### config.mk
export PLATFORM = asap7
export DESIGN_NAME = alu_issue_stage_flat
export DESIGN_NICKNAME = d
export VERILOG_FILES = /design/src/rtl/alu_issue_if.sv /design/src/rtl/alu_issue_stage.sv /design/src/flat_wrapper.sv
export SDC_FILE = /design/constraint.sdc
export NUM_CORES = 1
export LEC_CHECK = 0
export ABC_AREA = 1
export ABC_CLOCK_PERIOD_IN_PS = 500
export BUFFER_PORTS_ARGS = -buffer_cell BUFx2_ASAP7_75t_R
export CAP_MARGIN = 20
export CORE_AREA = 2 2 21.8 22
export CORNER = TC
export CTS_BUF_LIST = BUFx8_ASAP7_75t_R
export DETAILED_ROUTE_END_ITERATION = 8
export DIE_AREA = 0 0 23.8 24
export PLACE_DENSITY = 0.43
export SYNTH_ARGS = -nofsm -noshare
export SYNTH_HDL_FRONTEND = slang
export SYNTH_SLANG_ARGS = --single-unit
### constraint.sdc
# times in ps, capacitances in fF
create_clock -name clk -period 500 [get_ports clk]
set_input_delay 25 -clock clk [delete_from_list [all_inputs] [get_ports clk]]
set_output_delay 25 -clock clk [all_outputs]
set_load 0.5 [all_outputs]
### src/rtl/alu_issue_if.sv
// Handshake and payload bundle between upstream (fetch/register-read),
// the ALU issue stage, and the execute stage.
interface alu_issue_if;
  logic        in_valid;
  logic        in_ready;
  logic [31:0] in_instr;
  logic [31:0] in_pc;
  logic [31:0] in_rs1_data;
  logic [31:0] in_rs2_data;
  logic        flush;
  logic        out_valid;
  logic        out_ready;
  logic [31:0] out_op1;
  logic [31:0] out_op2;
  logic [3:0]  out_alu_ctrl;
  logic [4:0]  out_rd;
  logic        out_rd_we;
  logic        out_illegal;
  logic [31:0] issue_count;

  // Issue stage side.
  modport slave (
    input  in_valid, in_instr, in_pc, in_rs1_data, in_rs2_data, flush, out_ready,
    output in_ready, out_valid, out_op1, out_op2, out_alu_ctrl, out_rd,
    output out_rd_we, out_illegal, issue_count
  );

  // Environment side: drives instructions in and consumes decoded ops.
  modport master (
    output in_valid, in_instr, in_pc, in_rs1_data, in_rs2_data, flush, out_ready,
    input  in_ready, out_valid, out_op1, out_op2, out_alu_ctrl, out_rd,
    input  out_rd_we, out_illegal, issue_count
  );
endinterface

### src/rtl/alu_issue_stage.sv
// ALU decode/issue stage: decodes OP, OP-IMM, LUI and AUIPC into ALU
// operands and a 4-bit control code, held in a single output register
// with valid/ready backpressure, flush and a completed-issue counter.
module alu_issue_stage (
  input logic        clk,
  input logic        rst,
  alu_issue_if.slave bus
);

  localparam logic [6:0] OPC_OP    = 7'b0110011;
  localparam logic [6:0] OPC_OPIMM = 7'b0010011;
  localparam logic [6:0] OPC_LUI   = 7'b0110111;
  localparam logic [6:0] OPC_AUIPC = 7'b0010111;

  localparam logic [6:0] F7_BASE = 7'b0000000;
  localparam logic [6:0] F7_ALT  = 7'b0100000;

  typedef struct packed {
    logic [31:0] op1;
    logic [31:0] op2;
    logic [3:0]  ctrl;
    logic [4:0]  rd;
    logic        rd_we;
    logic        illegal;
  } issue_t;

  issue_t      dec;
  issue_t      held;
  logic        legal;
  logic        out_valid_q;
  logic [31:0] count_q;
  logic        load;
  logic        consume;

  logic [6:0] opcode;
  logic [2:0] funct3;
  logic [6:0] funct7;

  assign opcode = bus.in_instr[6:0];
  assign funct3 = bus.in_instr[14:12];
  assign funct7 = bus.in_instr[31:25];

  // Decode the incoming word into operands, control code and legality.
  always_comb begin
    // NOTE: every output gets a default first so no path leaves a latch behind.
    dec   = '0;
    legal = 1'b0;
    unique case (opcode)
      OPC_OP: begin
        legal    = (funct7 == F7_BASE) ||
                   (funct7 == F7_ALT && (funct3 == 3'b000 || funct3 == 3'b101));
        dec.op1  = bus.in_rs1_data;
        dec.op2  = bus.in_rs2_data;
        dec.ctrl = {bus.in_instr[30], funct3};
      end
      OPC_OPIMM: begin
        dec.op1 = bus.in_rs1_data;
        unique case (funct3)
          3'b001: begin
            legal    = (funct7 == F7_BASE);
            dec.op2  = {27'b0, bus.in_instr[24:20]};
            dec.ctrl = 4'b0001;
          end
          3'b101: begin
            legal    = (funct7 == F7_BASE) || (funct7 == F7_ALT);
            dec.op2  = {27'b0, bus.in_instr[24:20]};
            dec.ctrl = {bus.in_instr[30], 3'b101};
          end
          default: begin
            // instr[30] is immediate data here, not an opcode modifier.
            legal    = 1'b1;
            dec.op2  = {{20{bus.in_instr[31]}}, bus.in_instr[31:20]};
            dec.ctrl = {1'b0, funct3};
          end
        endcase
      end
      OPC_LUI: begin
        legal   = 1'b1;
        dec.op2 = {bus.in_instr[31:12], 12'b0};
      end
      OPC_AUIPC: begin
        legal   = 1'b1;
        dec.op1 = bus.in_pc;
        dec.op2 = {bus.in_instr[31:12], 12'b0};
      end
      default: legal = 1'b0;
    endcase

    // Illegal words are still issued, but as an inert ADD 0,0 with no writeback.
    if (!legal) begin
      dec.op1  = '0;
      dec.op2  = '0;
      dec.ctrl = '0;
    end
    dec.rd      = bus.in_instr[11:7];
    dec.rd_we   = legal && (bus.in_instr[11:7] != 5'd0);
    dec.illegal = !legal;
  end

  assign bus.in_ready = !out_valid_q || bus.out_ready;
  assign load         = bus.in_valid && bus.in_ready && !bus.flush;
  assign consume      = out_valid_q && bus.out_ready;

  // Output register and issue counter; flush outranks load and consume.
  always_ff @(posedge clk) begin
    // NOTE: state uses non-blocking assignments so every register samples pre-edge values.
    if (rst) begin
      out_valid_q <= 1'b0;
      held        <= '0;
      count_q     <= '0;
    end else if (bus.flush) begin
      out_valid_q <= 1'b0;
    end else begin
      if (consume) begin
        count_q <= count_q + 32'd1;
      end
      if (load) begin
        held        <= dec;
        out_valid_q <= 1'b1;
      end else if (consume) begin
        out_valid_q <= 1'b0;
      end
    end
  end

  assign bus.out_valid    = out_valid_q;
  assign bus.out_op1      = held.op1;
  assign bus.out_op2      = held.op2;
  assign bus.out_alu_ctrl = held.ctrl;
  assign bus.out_rd       = held.rd;
  assign bus.out_rd_we    = held.rd_we;
  assign bus.out_illegal  = held.illegal;
  assign bus.issue_count  = count_q;

endmodule
### src/flat_wrapper.sv
// flat-port wrapper written by rule: the top's interface ports become plain ports
module alu_issue_stage_flat 
  (clk, rst, bus_in_valid, bus_in_instr, bus_in_pc, bus_in_rs1_data, bus_in_rs2_data, bus_flush, bus_out_ready, bus_in_ready, bus_out_valid, bus_out_op1, bus_out_op2, bus_out_alu_ctrl, bus_out_rd, bus_out_rd_we, bus_out_illegal, bus_issue_count);
  alu_issue_if bus_i ();
  input logic clk;
  input logic rst;
  input wire logic [$bits(bus_i.in_valid)-1:0] bus_in_valid;
  input wire logic [$bits(bus_i.in_instr)-1:0] bus_in_instr;
  input wire logic [$bits(bus_i.in_pc)-1:0] bus_in_pc;
  input wire logic [$bits(bus_i.in_rs1_data)-1:0] bus_in_rs1_data;
  input wire logic [$bits(bus_i.in_rs2_data)-1:0] bus_in_rs2_data;
  input wire logic [$bits(bus_i.flush)-1:0] bus_flush;
  input wire logic [$bits(bus_i.out_ready)-1:0] bus_out_ready;
  output wire logic [$bits(bus_i.in_ready)-1:0] bus_in_ready;
  output wire logic [$bits(bus_i.out_valid)-1:0] bus_out_valid;
  output wire logic [$bits(bus_i.out_op1)-1:0] bus_out_op1;
  output wire logic [$bits(bus_i.out_op2)-1:0] bus_out_op2;
  output wire logic [$bits(bus_i.out_alu_ctrl)-1:0] bus_out_alu_ctrl;
  output wire logic [$bits(bus_i.out_rd)-1:0] bus_out_rd;
  output wire logic [$bits(bus_i.out_rd_we)-1:0] bus_out_rd_we;
  output wire logic [$bits(bus_i.out_illegal)-1:0] bus_out_illegal;
  output wire logic [$bits(bus_i.issue_count)-1:0] bus_issue_count;
  assign bus_i.in_valid = bus_in_valid;
  assign bus_i.in_instr = bus_in_instr;
  assign bus_i.in_pc = bus_in_pc;
  assign bus_i.in_rs1_data = bus_in_rs1_data;
  assign bus_i.in_rs2_data = bus_in_rs2_data;
  assign bus_i.flush = bus_flush;
  assign bus_i.out_ready = bus_out_ready;
  assign bus_in_ready = bus_i.in_ready;
  assign bus_out_valid = bus_i.out_valid;
  assign bus_out_op1 = bus_i.out_op1;
  assign bus_out_op2 = bus_i.out_op2;
  assign bus_out_alu_ctrl = bus_i.out_alu_ctrl;
  assign bus_out_rd = bus_i.out_rd;
  assign bus_out_rd_we = bus_i.out_rd_we;
  assign bus_out_illegal = bus_i.out_illegal;
  assign bus_issue_count = bus_i.issue_count;
  alu_issue_stage u_core (.clk(clk), .rst(rst), .bus(bus_i));
endmodule
==> out/metrics.json, run 1 <==
{
  "detailed_routing": {
    "detail_route.vias_per_cell": 6.24,
    "detail_route.drc_violations": 0,
    "final_antenna_net_count": 0,
    "drt-wirelength-per-cell_um": 2.48,
    "first_drt_pass_iteration_count": 6,
    "drt-initial-drc-count": 125,
    "postRouteWirelength_um": 2990,
    "detailroute.via_count": 7525
  },
  "critical_path": {
    "cp_max_fo": 75,
    "startpoint_type": "flip-flop",
    "cp_data_required_time_ps": 552,
    "rrSetupSlack_ps": 176,
    "worstPathCellList": "NOR2x1 > NOR2x1 > INVx3 > BUFx6f > NAND2x1 > AOI21x1",
    "critical_path.n_buffers_inverters": 2,
    "worst_path_dominant_cell_family": "simple AND/OR/NAND/NOR gates",
    "end_kind": "flip-flop",
    "path_common_cell": "NOR2x1_ASAP7_75t_R",
    "crit_path_max_incr_delay_ps": 72,
    "crit_type": "flip-flop to flip-flop",
    "arrival_ps": 376,
    "cell_with_the_largest_stage_delay_on_the_worst_path": "DFFHQNx1_ASAP7_75t_R"
  },
  "timing": {
    "worst_max_slew_margin_expressed_relative_to_the_limit": 0.228,
    "max_clock_freq_ghz": 3.09,
    "finalHoldViolCount": 0,
    "setup_ws_ps": 176,
    "finalMaxSlewViolations": 0,
    "finalSetupViolations": 0,
    "finalSetupTns_ps": 0,
    "fin_crit_sh": 0.648,
    "rsz0062_at_grt": "no",
    "worstMarginPinSlew_ps": 247,
    "min_period_ps": 324,
    "clock_skew_ps": 4.65
  },
  "floorplanning": {
    "die-height_um": 24,
    "area_of_the_die_sq_um": 571,
    "number_of_core_rows": 73,
    "start_util": 0.248,
    "core-area_sq_um": 388,
    "ios": 242,
    "die_w_um": 23.8
  },
  "global_route": {
    "grt-ovfl-total": 0,
    "wire_length_of_the_first_global_routing_pass_um": 4380,
    "gr-usage-m2": 0.135,
    "groute.usage.overall": 0.0627,
    "gr-usage-m3": 0.111,
    "via_count_of_the_first_global_routing_pass": 7170,
    "global_route.peak_usage_layer": "M2",
    "grt_max_degree": 76,
    "grt_use_m4": 0.0336
  },
  "synth": {
    "postSynthRegisterBits": 108,
    "syn_area_per_cell_sq_um": 0.117,
    "syn-num-nets": 956,
    "synthesis.area_sq_um": 96.5,
    "post_synthesis_sequential_area_ratio": 0.326,
    "synth.distinct_cells": 32,
    "synth_cells": 823,
    "synthesis.yosys.warnings": 1
  },
  "place": {
    "worst_setup_slack_post_dpl_ps": 156,
    "place.detailed.instances": 1173,
    "dpl.hpwl_um": 2300,
    "placement.io_buffers": 241,
    "gp_congestion": 0.546
  },
  "clock_tree": {
    "cts_made_buffers": 9,
    "ctsRootBufferMaster": "BUFx8_ASAP7_75t_R",
    "tritoncts": "done",
    "cts.htree.levels": 3,
    "clock_edge_transition_at_the_registers_on_the_reported_setup_and_hold_paths_ps": 22,
    "clockBufferDepth": 2,
    "worstSkewPairLatency_ps": 60,
    "cts_setup_buffers": 0,
    "clkSinkCount": 108
  },
  "power": {
    "cellLeakagePower_nw": 107,
    "worst_ir_drop_vdd_mv": 1.57,
    "p_total_mw": 0.472,
    "power_density_nw_per_um2": 4020
  },
  "cells_and_area": {
    "fin_cells": 1205,
    "finish.utilization": 0.302,
    "num_antenna_cells": 0,
    "post_route_cells_drive_above_1_share": 0.314,
    "flow.area_growth_from_synthesis_pct": 21.6,
    "design.final.nets": 1187
  },
  "min_path": {
    "timing.hold.worst.class": "input port to flip-flop"
  },
  "job": {
    "cap_viol_max_count": 0
  },
  "run_status": {
    "status": "completed"
  }
}
==> layout make-up <==
| cell class | instances | area [sq um] |
|---|---|---|
| Clock buffer | 9 | 1.57 |
| Sequential cell | 108 | 31.5 |
| Clock inverter | 7 | 0.525 |
| Timing Repair Buffer | 265 | 19.6 |
| Inverter | 155 | 6.85 |
| Tap cell | 146 | 4.26 |
| Fill cell | 1941 | 271 |
| Multi-Input combinational cell | 515 | 53.0 |
==> placed cells by master, fill, tap and decap left out <==
| cell | n |
|---|---|
| AND2x2_ASAP7_75t_R | 13 |
| AND2x4_ASAP7_75t_R | 1 |
| AND3x1_ASAP7_75t_R | 34 |
| AO21x1_ASAP7_75t_R | 20 |
| AO22x1_ASAP7_75t_R | 5 |
| AO32x1_ASAP7_75t_R | 20 |
| AOI211x1_ASAP7_75t_R | 1 |
| AOI21x1_ASAP7_75t_R | 79 |
| AOI22x1_ASAP7_75t_R | 1 |
| BUFx2_ASAP7_75t_R | 256 |
| BUFx3_ASAP7_75t_R | 7 |
| BUFx6f_ASAP7_75t_R | 2 |
| BUFx8_ASAP7_75t_R | 9 |
| DFFHQNx1_ASAP7_75t_R | 108 |
| INVx1_ASAP7_75t_R | 152 |
| INVx2_ASAP7_75t_R | 4 |
| INVx3_ASAP7_75t_R | 3 |
| INVx4_ASAP7_75t_R | 2 |
| INVx5_ASAP7_75t_R | 1 |
| NAND2x1_ASAP7_75t_R | 195 |
| NAND2x2_ASAP7_75t_R | 2 |
| NAND3x1_ASAP7_75t_R | 28 |
| NOR2x1_ASAP7_75t_R | 39 |
| NOR2x2_ASAP7_75t_R | 3 |
| NOR3x1_ASAP7_75t_R | 8 |
| NOR3x2_ASAP7_75t_R | 1 |
| OA211x2_ASAP7_75t_R | 3 |
| OA21x2_ASAP7_75t_R | 25 |
| OAI21x1_ASAP7_75t_R | 24 |
| OAI22x1_ASAP7_75t_R | 6 |
| OR2x2_ASAP7_75t_R | 1 |
| OR3x1_ASAP7_75t_R | 3 |
| OR4x1_ASAP7_75t_R | 2 |
| OR5x1_ASAP7_75t_R | 1 |
==> report_power, final <==
part	switching [mW]	internal [mW]
clock	0.0965	0.0673
sequential	0.000504	0.256
combinational	0.0291	0.0226
total	0.126	0.345
==> through the flow <==
stage	instance area (sq um)	hold WS [ps]
5_1_grt	117	0.310
4_1_cts	117	0.0898
3_5_place_dp	114	53.8
6_report	117	3.21
3_3_place_gp	114	53.7
2_1_floorplan	96.5	34.4
==> sequential cells by signal (all words and copies together), names as in the netlist <==
| register | count |
|---|---|
| u_core.bus.issue_count | 32 |
| u_core.bus.out_alu_ctrl | 4 |
| u_core.bus.out_illegal | 1 |
| u_core.bus.out_op1 | 32 |
| u_core.bus.out_op2 | 32 |
| u_core.bus.out_rd | 5 |
| u_core.bus.out_rd_we | 1 |
| u_core.bus.out_valid | 1 |
==> metal layers <==
layer	wire [um]	vias to the layer above	share of wire
M1	-	3054	-
M2	1190	3916	0.40
M3	1270	385	0.43
M4	311	170	0.10
M5	215	0	0.072
M6	0	0	0
M7	0	-	0
==> worst reg2reg max path, delay by kind of cell, from the launching register on <==
family                 cells  stage delay (ps)
AND/OR/NAND/NOR            3              172
flip-flops                 1               72
buffers and inverters      2               56
AO/OA/AOI/OAI              1               17
==> cell usage after synthesis <==
master,n,area (sq um)
NAND2x1_ASAP7_75t_R,195,17.1
INVx1_ASAP7_75t_R,151,6.60
DFFHQNx1_ASAP7_75t_R,108,31.5
AOI21x1_ASAP7_75t_R,79,9.21
NOR2x1_ASAP7_75t_R,39,3.41
AND3x1_ASAP7_75t_R,34,2.97
BUFx2_ASAP7_75t_R,33,2.41
NAND3x1_ASAP7_75t_R,28,4.49
OA21x2_ASAP7_75t_R,25,2.55
OAI21x1_ASAP7_75t_R,24,2.80
AO21x1_ASAP7_75t_R,20,1.75
AO32x1_ASAP7_75t_R,20,2.33
AND2x2_ASAP7_75t_R,13,1.14
NOR3x1_ASAP7_75t_R,8,1.28
BUFx12f_ASAP7_75t_R,6,1.57
OAI22x1_ASAP7_75t_R,6,0.875
AO22x1_ASAP7_75t_R,5,0.656
INVx2_ASAP7_75t_R,4,0.233
NOR2x2_ASAP7_75t_R,3,0.437
OA211x2_ASAP7_75t_R,3,0.350
OR3x1_ASAP7_75t_R,3,0.262
BUFx16f_ASAP7_75t_R,2,0.642
BUFx3_ASAP7_75t_R,2,0.175
BUFx6f_ASAP7_75t_R,2,0.292
NAND2x2_ASAP7_75t_R,2,0.292
OR4x1_ASAP7_75t_R,2,0.204
AND2x4_ASAP7_75t_R,1,0.146
AOI211x1_ASAP7_75t_R,1,0.175
AOI22x1_ASAP7_75t_R,1,0.146
NOR3x2_ASAP7_75t_R,1,0.292
OR2x2_ASAP7_75t_R,1,0.0875
OR5x1_ASAP7_75t_R,1,0.117
==> cells by family (layout without fill, tap and decap cells) <==
family | Yosys count | in the layout | share of synthesized area
AND/OR/NAND/NOR | 331 | 331 | 0.334
buffers and inverters | 200 | 436 | 0.124
AO/OA/AOI/OAI | 184 | 184 | 0.216
flip-flops | 108 | 108 | 0.326
==> repair_timing <==
action	4_1_cts	5_1_grt
resized for setup	0	0
hold buffers	14	2
hold endpoints to repair	14	2
==> worst paths after layout <==
kind,from,endpoint,cells past startpoint
max,u_core.bus.out_valid,u_core.bus.out_op1[16],6
min,bus_in_pc[29],u_core.bus.out_op1[29],4
min reg2reg,u_core.bus.out_illegal,u_core.bus.out_illegal,1
max reg2reg,u_core.bus.out_valid,u_core.bus.out_op1[16],6
No activity file was read; power rests on OpenSTA's default activity.
==> run 2, diff against run 1 <==
--- a/config.mk
+++ b/config.mk
@@ -6,7 +6,7 @@
 export NUM_CORES = 1
 export LEC_CHECK = 0
 export ABC_AREA = 1
-export ABC_CLOCK_PERIOD_IN_PS = 500
+export ABC_CLOCK_PERIOD_IN_PS = 270
 export BUFFER_PORTS_ARGS = -buffer_cell BUFx2_ASAP7_75t_R
 export CAP_MARGIN = 20
 export CORE_AREA = 2 2 21.8 22
@@ -14,7 +14,7 @@
 export CTS_BUF_LIST = BUFx8_ASAP7_75t_R
 export DETAILED_ROUTE_END_ITERATION = 8
 export DIE_AREA = 0 0 23.8 24
-export PLACE_DENSITY = 0.43
+export PLACE_DENSITY = 0.45
 export SYNTH_ARGS = -nofsm -noshare
 export SYNTH_HDL_FRONTEND = slang
 export SYNTH_SLANG_ARGS = --single-unit
==> constraint.sdc (replaced) <==
# times in ps, capacitances in fF
create_clock -name clk -period 270 [get_ports clk]
set_input_delay 13.5 -clock clk [delete_from_list [all_inputs] [get_ports clk]]
set_output_delay 13.5 -clock clk [all_outputs]
set_load 0.5 [all_outputs]
==> run 2 against run 1 <==
Total power grew 90%; count of clock-buffer cells in the layout grew 1; maximum frequency grew 21%; clock power grew 87%; sequential share of layout area shrank 2.2 points.
==> out/metrics.json, run 2 (same netlist as run 1, synthesis figures left out) <==
{
  "run_status": {
    "status": {"value": "completed", "change": "unchanged"}
  },
  "clock_tree": {
    "clkSinkCount": {"value": 108, "change": "unchanged"},
    "cts.htree.levels": {"value": 3, "change": "unchanged"},
    "worstSkewPairLatency": {"value": 59, "unit": "ps", "change": "was 60 ps"},
    "clockBufferDepth": {"value": 2, "change": "unchanged"},
    "tritoncts": {"value": "done", "change": "unchanged"},
    "clock_edge_transition_at_the_registers_on_the_reported_setup_and_hold_paths": {"value": 21, "unit": "ps", "change": "was 22 ps"},
    "cts_made_buffers": {"value": 9, "change": "unchanged"},
    "ctsRootBufferMaster": {"value": "BUFx8_ASAP7_75t_R", "change": "unchanged"}
  },
  "critical_path": {
    "arrival": {"value": 310, "unit": "ps", "change": "was 376 ps"},
    "crit-reg2reg-launch": {"value": "u_core.bus.out_valid", "change": "unchanged"},
    "rrSetupSlack": {"value": 2, "unit": "ps", "change": "was 176 ps"},
    "crit_type": {"value": "flip-flop to flip-flop", "change": "unchanged"},
    "rr_endpoint": {"value": "u_core.bus.out_op1[7]", "change": "was u_core.bus.out_op1[16]"},
    "cp_max_fo": {"value": 19, "change": "was 75"},
    "crit_path_end": {"value": "u_core.bus.out_op1[7]", "change": "was u_core.bus.out_op1[16]"},
    "ff2ff_path_depth": {"value": 7, "change": "was 6"},
    "cell_with_the_largest_stage_delay_on_the_worst_path": {"value": "DFFHQNx1_ASAP7_75t_R", "change": "unchanged"},
    "worstPathCellList": {"value": "NOR2x1 > NOR2x2 > INVx3 > AOI21x1 > BUFx10 > NAND2x1 > AOI21x1", "change": "was NOR2x1 > NOR2x1 > INVx3 > BUFx6f > NAND2x1 > AOI21x1"},
    "startpoint_type": {"value": "flip-flop", "change": "unchanged"},
    "end_kind": {"value": "flip-flop", "change": "unchanged"},
    "crit_path_max_incr_delay": {"value": 71, "unit": "ps", "change": "was 72 ps"},
    "cp_data_required_time": {"value": 312, "unit": "ps", "change": "was 552 ps"},
    "path_common_cell": {"value": "AOI21x1_ASAP7_75t_R", "change": "was NOR2x1_ASAP7_75t_R"},
    "timing.critical_path.from": {"value": "u_core.bus.out_valid", "change": "unchanged"}
  },
  "global_route": {
    "via_count_of_the_first_global_routing_pass": {"value": 7518, "change": "was 7170"},
    "grt_max_degree": {"value": 76, "change": "unchanged"},
    "groute.usage.overall": {"value": 0.0636, "change": "was 0.0627"},
    "wire_length_of_the_first_global_routing_pass": {"value": 4470, "unit": "um", "change": "was 4380 um"},
    "grt-ovfl-total": {"value": 0, "change": "unchanged"}
  },
  "timing": {
    "finalSetupViolations": {"value": 0, "change": "unchanged"},
    "fin_crit_sh": {"value": 0.993, "change": "was 0.648"},
    "worstMarginPinSlew": {"value": 225, "unit": "ps", "change": "was 247 ps"},
    "setup_ws": {"value": 1.80, "unit": "ps", "change": "was 176 ps"},
    "min_period": {"value": 268, "unit": "ps", "change": "was 324 ps"},
    "finalMaxSlewViolations": {"value": 0, "change": "unchanged"},
    "rsz0062_at_grt": {"value": "yes", "change": "was no"},
    "fin_worst_hold_slack": {"value": 3.53, "unit": "ps", "change": "was 3.21 ps"},
    "finalHoldViolCount": {"value": 0, "change": "unchanged"},
    "clock_skew": {"value": 4.01, "unit": "ps", "change": "was 4.65 ps"},
    "max_clock_freq": {"value": 3.73, "unit": "GHz", "change": "was 3.09 GHz"},
    "worst_max_slew_margin_expressed_relative_to_the_limit": {"value": 0.296, "change": "was 0.228"},
    "finalSetupTns": {"value": 0, "unit": "ps", "change": "unchanged"}
  },
  "power": {
    "power.sequential.fraction": {"value": 0.530, "change": "was 0.543"},
    "cellLeakagePower": {"value": 123, "unit": "nW", "change": "was 107 nW"},
    "power_density": {"value": 7010, "unit": "nW/um^2", "change": "was 4020 nW/um^2"},
    "worst_ir_drop_vdd": {"value": 2.44, "unit": "mV", "change": "was 1.57 mV"},
    "p_total": {"value": 0.895, "unit": "mW", "change": "was 0.472 mW"},
    "swShare": {"value": 0.259, "change": "was 0.267"},
    "share_clk_of_total_power": {"value": 0.342, "change": "was 0.347"},
    "intPower": {"value": 0.663, "unit": "mW", "change": "was 0.345 mW"},
    "power_frac_comb": {"value": 0.128, "change": "was 0.110"},
    "switching_power": {"value": 0.232, "unit": "mW", "change": "was 0.126 mW"}
  },
  "cells_and_area": {
    "num_antenna_cells": {"value": 0, "change": "unchanged"},
    "seqCellArea": {"value": 31.5, "unit": "sq um", "change": "unchanged"},
    "layout.filler_cells": {"value": 2021, "change": "was 1941"},
    "post_route_cells_drive_above_1_share": {"value": 0.389, "change": "was 0.314"},
    "flow.area_growth_from_synthesis": {"value": 32.5, "unit": "%", "change": "was 21.6%"},
    "layout.cells.most_common_list": {"value": "332 x BUFx2_ASAP7_75t_R, 190 x NAND2x1_ASAP7_75t_R, 152 x INVx1_ASAP7_75t_R", "change": "was 256 x BUFx2_ASAP7_75t_R, 195 x NAND2x1_ASAP7_75t_R, 152 x INVx1_ASAP7_75t_R"},
    "multiInputGateArea": {"value": 54.0, "unit": "sq um", "change": "was 53.0 sq um"},
    "final_design_area_no_fill": {"value": 128, "unit": "sq um", "change": "was 117 sq um"},
    "fin_cells": {"value": 1316, "change": "was 1205"},
    "finish.utilization": {"value": 0.329, "change": "was 0.302"},
    "design.final.nets": {"value": 1298, "change": "was 1187"},
    "final_common_cell": {"value": "BUFx2_ASAP7_75t_R", "change": "unchanged"}
  },
  "floorplanning": {
    "ios": {"value": 242, "change": "unchanged"},
    "die-height": {"value": 24, "unit": "um", "change": "unchanged"},
    "area_of_the_die": {"value": 571, "unit": "sq um", "change": "unchanged"},
    "start_util": {"value": 0.248, "change": "unchanged"},
    "number_of_core_rows": {"value": 73, "change": "unchanged"},
    "die_w": {"value": 23.8, "unit": "um", "change": "unchanged"},
    "core-area": {"value": 388, "unit": "sq um", "change": "unchanged"}
  },
  "detailed_routing": {
    "postRouteWirelength": {"value": 3040, "unit": "um", "change": "was 2990 um"},
    "detail_route.vias_per_cell": {"value": 6.10, "change": "was 6.24"},
    "detail_route.drc_violations": {"value": 0, "change": "unchanged"},
    "first_drt_pass_iteration_count": {"value": 4, "change": "was 6"},
    "drt-wirelength-per-cell": {"value": 2.31, "unit": "um", "change": "was 2.48 um"},
    "drt-initial-drc-count": {"value": 102, "change": "was 125"},
    "detailroute.via_count": {"value": 8027, "change": "was 7525"},
    "final_antenna_net_count": {"value": 0, "change": "unchanged"}
  },
  "min_path": {
    "timing.hold.worst.class": {"value": "input port to flip-flop", "change": "unchanged"},
    "hold_path_startpoint": {"value": "bus_in_instr[25]", "change": "was bus_in_pc[29]"}
  },
  "place": {
    "placement.io_buffers": {"value": 241, "change": "unchanged"},
    "worst_setup_slack_post_dpl": {"value": -5.96, "unit": "ps", "change": "was 156 ps"},
    "placedInstanceArea": {"value": 118, "unit": "sq um", "change": "was 114 sq um"},
    "dpl.hpwl": {"value": 2350, "unit": "um", "change": "was 2300 um"},
    "gp_congestion": {"value": 0.549, "change": "was 0.546"},
    "place.detailed.instances": {"value": 1205, "change": "was 1173"}
  },
  "job": {
    "cap_viol_max_count": {"value": 0, "change": "unchanged"}
  }
}
[run 2: how the worst min path moves through the flow]
stage	end	slack, ps	cells after the start
after floorplan	u_core.bus.out_alu_ctrl[0]	23	2
after global placement	u_core.bus.out_op2[3]	38	2
after detailed placement	u_core.bus.out_op2[1]	38	2
after CTS	u_core.bus.out_op1[20]	0.02	5
after global routing	u_core.bus.out_op2[29]	0.1	5
final	u_core.bus.out_op2[5]	4	5
[run 2: power groups by stage]
stage	combinational (mW)	sequential, mW	clock (mW)
finish	0.115	0.474	0.306
global route	0.121	0.474	0.332
CTS	0.115	0.475	0.316
detailed placement	0.0948	0.494	0
global placement	0.0949	0.494	0
floorplan	0.0510	0.494	0
[run 2: layout make-up]
| type | count | share of cell area |
|---|---|---|
| repair buffers | 376 | 0.227 |
| inverters | 155 | 0.0538 |
| clock buffers | 10 | 0.0137 |
| multi-input cells | 515 | 0.423 |
| flip-flops and latches | 108 | 0.246 |
| clock inverters | 6 | 0.00308 |
| well taps | 146 | 0.0333 |
[run 2: critical path, delay by kind of cell, from the launching register on]
family                 cells  cell delay, ps
buffers and inverters      2              51
flip-flops                 1              71
AO/OA/AOI/OAI              2              45
AND/OR/NAND/NOR            3              69
[run 2: layer usage]
layer	routed length [um]	share of wire	vias up	track usage
M7	0	0	-	0
M6	0	0	0	0
M5	217	0.071	0	0.0297
M4	329	0.11	162	0.0348
M3	1270	0.42	434	0.111
M2	1220	0.40	4160	0.140
M1	-	-	3271	-
[run 2: what timing repair did]
item,in CTS,in global routing
hold buffers,89,3
gates resized for setup,3,11
setup buffers,0,3
pin swaps,3,7
setup endpoints to repair,17,49
hold endpoints to repair,63,3
==> run 3, diff against run 2 <==
--- a/config.mk
+++ b/config.mk
@@ -5,15 +5,14 @@
 export SDC_FILE = /design/constraint.sdc
 export NUM_CORES = 1
 export LEC_CHECK = 0
-export ABC_AREA = 1
 export ABC_CLOCK_PERIOD_IN_PS = 270
 export BUFFER_PORTS_ARGS = -buffer_cell BUFx2_ASAP7_75t_R
 export CAP_MARGIN = 20
-export CORE_AREA = 2 2 21.8 22
+export CORE_AREA = 2 2 20.4 20.6
 export CORNER = TC
 export CTS_BUF_LIST = BUFx8_ASAP7_75t_R
 export DETAILED_ROUTE_END_ITERATION = 8
-export DIE_AREA = 0 0 23.8 24
+export DIE_AREA = 0 0 22.4 22.6
 export PLACE_DENSITY = 0.45
 export SYNTH_ARGS = -nofsm -noshare
 export SYNTH_HDL_FRONTEND = slang
==> run 3 against run 2 <==
The flow now finishes with violations (negative setup slack); first-iteration DRC count is 130% higher; non-clock buffer count is 7 lower; critical endpoint is now u_core.bus.issue_count[13]; via count is 2.8% lower; global-route usage is 0.39 points higher; core utilization is 0.80 points higher; clock power is 3% higher.
==> out/metrics.json, run 3 <==
{
  "cells_and_area": {
    "final_design_area_no_fill": {"value": 113, "unit": "sq um", "change": "was 128 sq um"},
    "post_route_cells_drive_above_1_share": {"value": 0.465, "change": "was 0.389"},
    "final_common_cell": {"value": "BUFx2_ASAP7_75t_R", "change": "unchanged"},
    "finish.utilization": {"value": 0.337, "change": "was 0.329"},
    "design.final.nets": {"value": 1132, "change": "was 1298"},
    "num_antenna_cells": {"value": 0, "change": "unchanged"},
    "layout.cells.most_common_list": {"value": "310 x BUFx2_ASAP7_75t_R, 124 x INVx1_ASAP7_75t_R, 108 x DFFHQNx1_ASAP7_75t_R", "change": "was 332 x BUFx2_ASAP7_75t_R, 190 x NAND2x1_ASAP7_75t_R, 152 x INVx1_ASAP7_75t_R"},
    "flow.area_growth_from_synthesis": {"value": 36.7, "unit": "%", "change": "was 32.5%"}
  },
  "timing": {
    "worst_max_slew_margin_expressed_relative_to_the_limit": {"value": 0.344, "change": "was 0.296"},
    "fin_crit_sh": {"value": 1.01, "change": "was 0.993"},
    "clock_skew": {"value": 3.53, "unit": "ps", "change": "was 4.01 ps"},
    "max_clock_freq": {"value": 3.68, "unit": "GHz", "change": "was 3.73 GHz"},
    "finalHoldViolCount": {"value": 0, "change": "unchanged"},
    "worstMarginPinSlew": {"value": 210, "unit": "ps", "change": "was 225 ps"},
    "fin_worst_hold_slack": {"value": 3.95, "unit": "ps", "change": "was 3.53 ps"},
    "finalSetupViolations": {"value": 5, "change": "was 0"},
    "finalMaxSlewViolations": {"value": 0, "change": "unchanged"},
    "rsz0062_at_grt": {"value": "yes", "change": "unchanged"},
    "min_period": {"value": 271, "unit": "ps", "change": "was 268 ps"},
    "setup_ws": {"value": -1.38, "unit": "ps", "change": "was 1.80 ps"}
  },
  "detailed_routing": {
    "detail_route.vias_per_cell": {"value": 6.85, "change": "was 6.10"},
    "final_antenna_net_count": {"value": 0, "change": "unchanged"},
    "first_drt_pass_iteration_count": {"value": 4, "change": "unchanged"},
    "detailroute.via_count": {"value": 7806, "change": "was 8027"},
    "detail_route.drc_violations": {"value": 0, "change": "unchanged"},
    "drt-initial-drc-count": {"value": 236, "change": "was 102"},
    "drt-wirelength-per-cell": {"value": 2.58, "unit": "um", "change": "was 2.31 um"},
    "postRouteWirelength": {"value": 2940, "unit": "um", "change": "was 3040 um"}
  },
  "synth": {
    "syn_area_per_cell": {"value": 0.122, "unit": "sq um", "change": "was 0.117 sq um"},
    "async_flop_share": {"value": 0, "change": "unchanged"},
    "synth.distinct_cells": {"value": 33, "change": "was 32"},
    "syn-num-nets": {"value": 810, "change": "was 956"},
    "synth_cells": {"value": 677, "change": "was 823"},
    "synthesis.area": {"value": 82.9, "unit": "sq um", "change": "was 96.5 sq um"},
    "main_flop_type_after_synthesis": {"value": "DFFHQNx1_ASAP7_75t_R", "change": "unchanged"},
    "synthesis.yosys.warnings": {"value": 1, "change": "unchanged"},
    "synth.most_common_cell": {"value": "INVx1_ASAP7_75t_R", "change": "was NAND2x1_ASAP7_75t_R"},
    "synth_largest_type_area_fraction": {"value": 0.380, "change": "was 0.326"},
    "post_synth_main_area_contributors": {"value": "DFFHQNx1_ASAP7_75t_R 38%, AO32x1_ASAP7_75t_R 12%, INVx1_ASAP7_75t_R 6.5%", "change": "was DFFHQNx1_ASAP7_75t_R 33%, NAND2x1_ASAP7_75t_R 18%, AOI21x1_ASAP7_75t_R 9.6%"},
    "ranking_of_synthesized_cells_by_instance_count": {"value": "124 x INVx1_ASAP7_75t_R, 108 x DFFHQNx1_ASAP7_75t_R, 87 x AO32x1_ASAP7_75t_R", "change": "was 195 x NAND2x1_ASAP7_75t_R, 151 x INVx1_ASAP7_75t_R, 108 x DFFHQNx1_ASAP7_75t_R"},
    "postSynthRegisterBits": {"value": 108, "change": "unchanged"},
    "post_synthesis_sequential_area_ratio": {"value": 0.380, "change": "was 0.326"},
    "netlist.top_cell.by_area": {"value": "DFFHQNx1_ASAP7_75t_R", "change": "unchanged"}
  },
  "floorplanning": {
    "core-area": {"value": 336, "unit": "sq um", "change": "was 388 sq um"},
    "ios": {"value": 242, "change": "unchanged"},
    "area_of_the_die": {"value": 506, "unit": "sq um", "change": "was 571 sq um"},
    "start_util": {"value": 0.247, "change": "was 0.248"},
    "die_w": {"value": 22.4, "unit": "um", "change": "was 23.8 um"},
    "number_of_core_rows": {"value": 68, "change": "was 73"},
    "die-height": {"value": 22.6, "unit": "um", "change": "was 24 um"}
  },
  "min_path": {
    "min_delay_worst_endpoint": {"value": "u_core.bus.out_op2[20]", "change": "was u_core.bus.out_op2[5]"},
    "hold_path_startpoint": {"value": "bus_in_instr[20]", "change": "was bus_in_instr[25]"},
    "min_delay_path_depth": {"value": 3, "change": "was 5"},
    "timing.hold.worst.class": {"value": "input port to flip-flop", "change": "unchanged"}
  },
  "critical_path": {
    "startpoint_type": {"value": "flip-flop", "change": "unchanged"},
    "crit_type": {"value": "flip-flop to flip-flop", "change": "unchanged"},
    "crit-reg2reg-launch": {"value": "u_core.bus.out_valid", "change": "unchanged"},
    "arrival": {"value": 318, "unit": "ps", "change": "was 310 ps"},
    "ff2ff_path_depth": {"value": 6, "change": "was 7"},
    "cp_max_fo": {"value": 8, "change": "was 19"},
    "rr_endpoint": {"value": "u_core.bus.issue_count[13]", "change": "was u_core.bus.out_op1[7]"},
    "end_kind": {"value": "flip-flop", "change": "unchanged"},
    "cp_data_required_time": {"value": 317, "unit": "ps", "change": "was 312 ps"},
    "rrSetupSlack": {"value": -1, "unit": "ps", "change": "was 2 ps"}
  },
  "run_status": {
    "failing_checks": "negative setup slack",
    "status": {"value": "finished, violations left", "change": "was completed"}
  },
  "clock_tree": {
    "clockBufferDepth": {"value": 2, "change": "unchanged"},
    "cts.htree.levels": {"value": 3, "change": "unchanged"},
    "clkSinkCount": {"value": 108, "change": "unchanged"},
    "ctsRootBufferMaster": {"value": "BUFx8_ASAP7_75t_R", "change": "unchanged"},
    "clock_edge_transition_at_the_registers_on_the_reported_setup_and_hold_paths": {"value": 22, "unit": "ps", "change": "was 21 ps"},
    "tritoncts": {"value": "done", "change": "unchanged"},
    "cts_made_buffers": {"value": 9, "change": "unchanged"},
    "worstSkewPairLatency": {"value": 58, "unit": "ps", "change": "was 59 ps"}
  },
  "global_route": {
    "grt_max_degree": {"value": 61, "change": "was 76"},
    "wire_length_of_the_first_global_routing_pass": {"value": 4250, "unit": "um", "change": "was 4470 um"},
    "groute.usage.overall": {"value": 0.0675, "change": "was 0.0636"},
    "via_count_of_the_first_global_routing_pass": {"value": 7245, "change": "was 7518"},
    "grt-ovfl-total": {"value": 0, "change": "unchanged"}
  },
  "place": {
    "worst_setup_slack_post_dpl": {"value": -18.4, "unit": "ps", "change": "was -5.96 ps"},
    "gp_congestion": {"value": 0.567, "change": "was 0.549"},
    "placedInstanceArea": {"value": 105, "unit": "sq um", "change": "was 118 sq um"},
    "dpl.hpwl": {"value": 2210, "unit": "um", "change": "was 2350 um"},
    "placement.io_buffers": {"value": 241, "change": "unchanged"}
  },
  "job": {
    "cap_viol_max_count": {"value": 0, "change": "unchanged"}
  },
  "power": {
    "cellLeakagePower": {"value": 114, "unit": "nW", "change": "was 123 nW"},
    "power_density": {"value": 7870, "unit": "nW/um^2", "change": "was 7010 nW/um^2"},
    "worst_ir_drop_vdd": {"value": 3.69, "unit": "mV", "change": "was 2.44 mV"}
  }
}
[run 3: cell types whose count changed in the layout (fill, tap and decap cells not counted), sizes merged, moves of 17 or more]
cell | before | now
AO221 | 0 | 20
AO32 | 20 | 87
AOI21 | 79 | 0
INV | 161 | 129
NAND2 | 197 | 6
NAND3 | 28 | 0
OA21 | 25 | 8
[run 3: kinds of logic after synthesis]
logic type	count (synthesis)	synth area share
AO/OA/AOI/OAI	172	0.249
XOR/XNOR	11	0.0216
buffers and inverters	182	0.119
flip-flops	108	0.380
AND/OR/NAND/NOR	204	0.230
[run 3: repair_timing]
item                                   CTS  global route
gates cloned                             0             1
gates resized for setup                  2             4
endpoints found under the hold margin   39             5
setup buffers                            4             1
setup endpoints to repair               22            31
pin swaps                               15             8
hold buffers                            64             5
[run 3: area by class of cell]
type | count | area (sq um)
clock buffer | 11 | 1.92
multi-input combinational | 387 | 41.6
fill | 1712 | 223
clock inverter | 5 | 0.321
timing repair buffer | 369 | 28.5
sequential | 108 | 31.5
tap | 136 | 3.97
inverter | 124 | 5.45
[run 3: stage by stage]
step	setup TNS (ps)	cells	total power, mW
6_report	-4.36	1140	0.892
5_1_grt	-125	1140	0.920
4_1_cts	-12.7	1133	0.901
3_5_place_dp	-263	1049	0.585
3_3_place_gp	-224	1049	0.585
2_1_floorplan	-269	677	0.539
[run 3: worst max-delay path, cell delays in order, from the launching register on]
cell	delay, ps
DFFHQNx1_ASAP7_75t_R	55
OR2x2_ASAP7_75t_R	28
OR5x1_ASAP7_75t_R	41
BUFx6f_ASAP7_75t_R	24
OR5x1_ASAP7_75t_R	58
XNOR2x2_ASAP7_75t_R	35
AND2x2_ASAP7_75t_R	19
[run 3: how the worst max path moves through the flow]
stage	startpoint	end	slack [ps]	cells past startpoint
2_1_floorplan	u_core.bus.out_valid	u_core.bus.issue_count[26]	-21	7
3_3_place_gp	u_core.bus.issue_count[11]	u_core.bus.issue_count[18]	-18	5
3_5_place_dp	u_core.bus.issue_count[11]	u_core.bus.issue_count[18]	-18	5
4_1_cts	u_core.bus.issue_count[15]	u_core.bus.issue_count[31]	-4	5
5_1_grt	u_core.bus.issue_count[11]	u_core.bus.issue_count[28]	-9	5
6_report	u_core.bus.out_valid	u_core.bus.issue_count[13]	-1	6
[run 3: metal layers]
| layer | track usage | wire length [um] |
|---|---|---|
| M5 | 0.0323 | 233 |
| M7 | 0 | 0 |
| M3 | 0.122 | 1250 |
| M6 | 0 | 0 |
| M4 | 0.0451 | 346 |
| M2 | 0.135 | 1100 |
[run 3: where the power goes]
part,internal [mW],switching (mW)
Clock,0.144,0.169
Sequential,0.474,0.000767
Combinational,0.0538,0.0500
Total,0.672,0.220
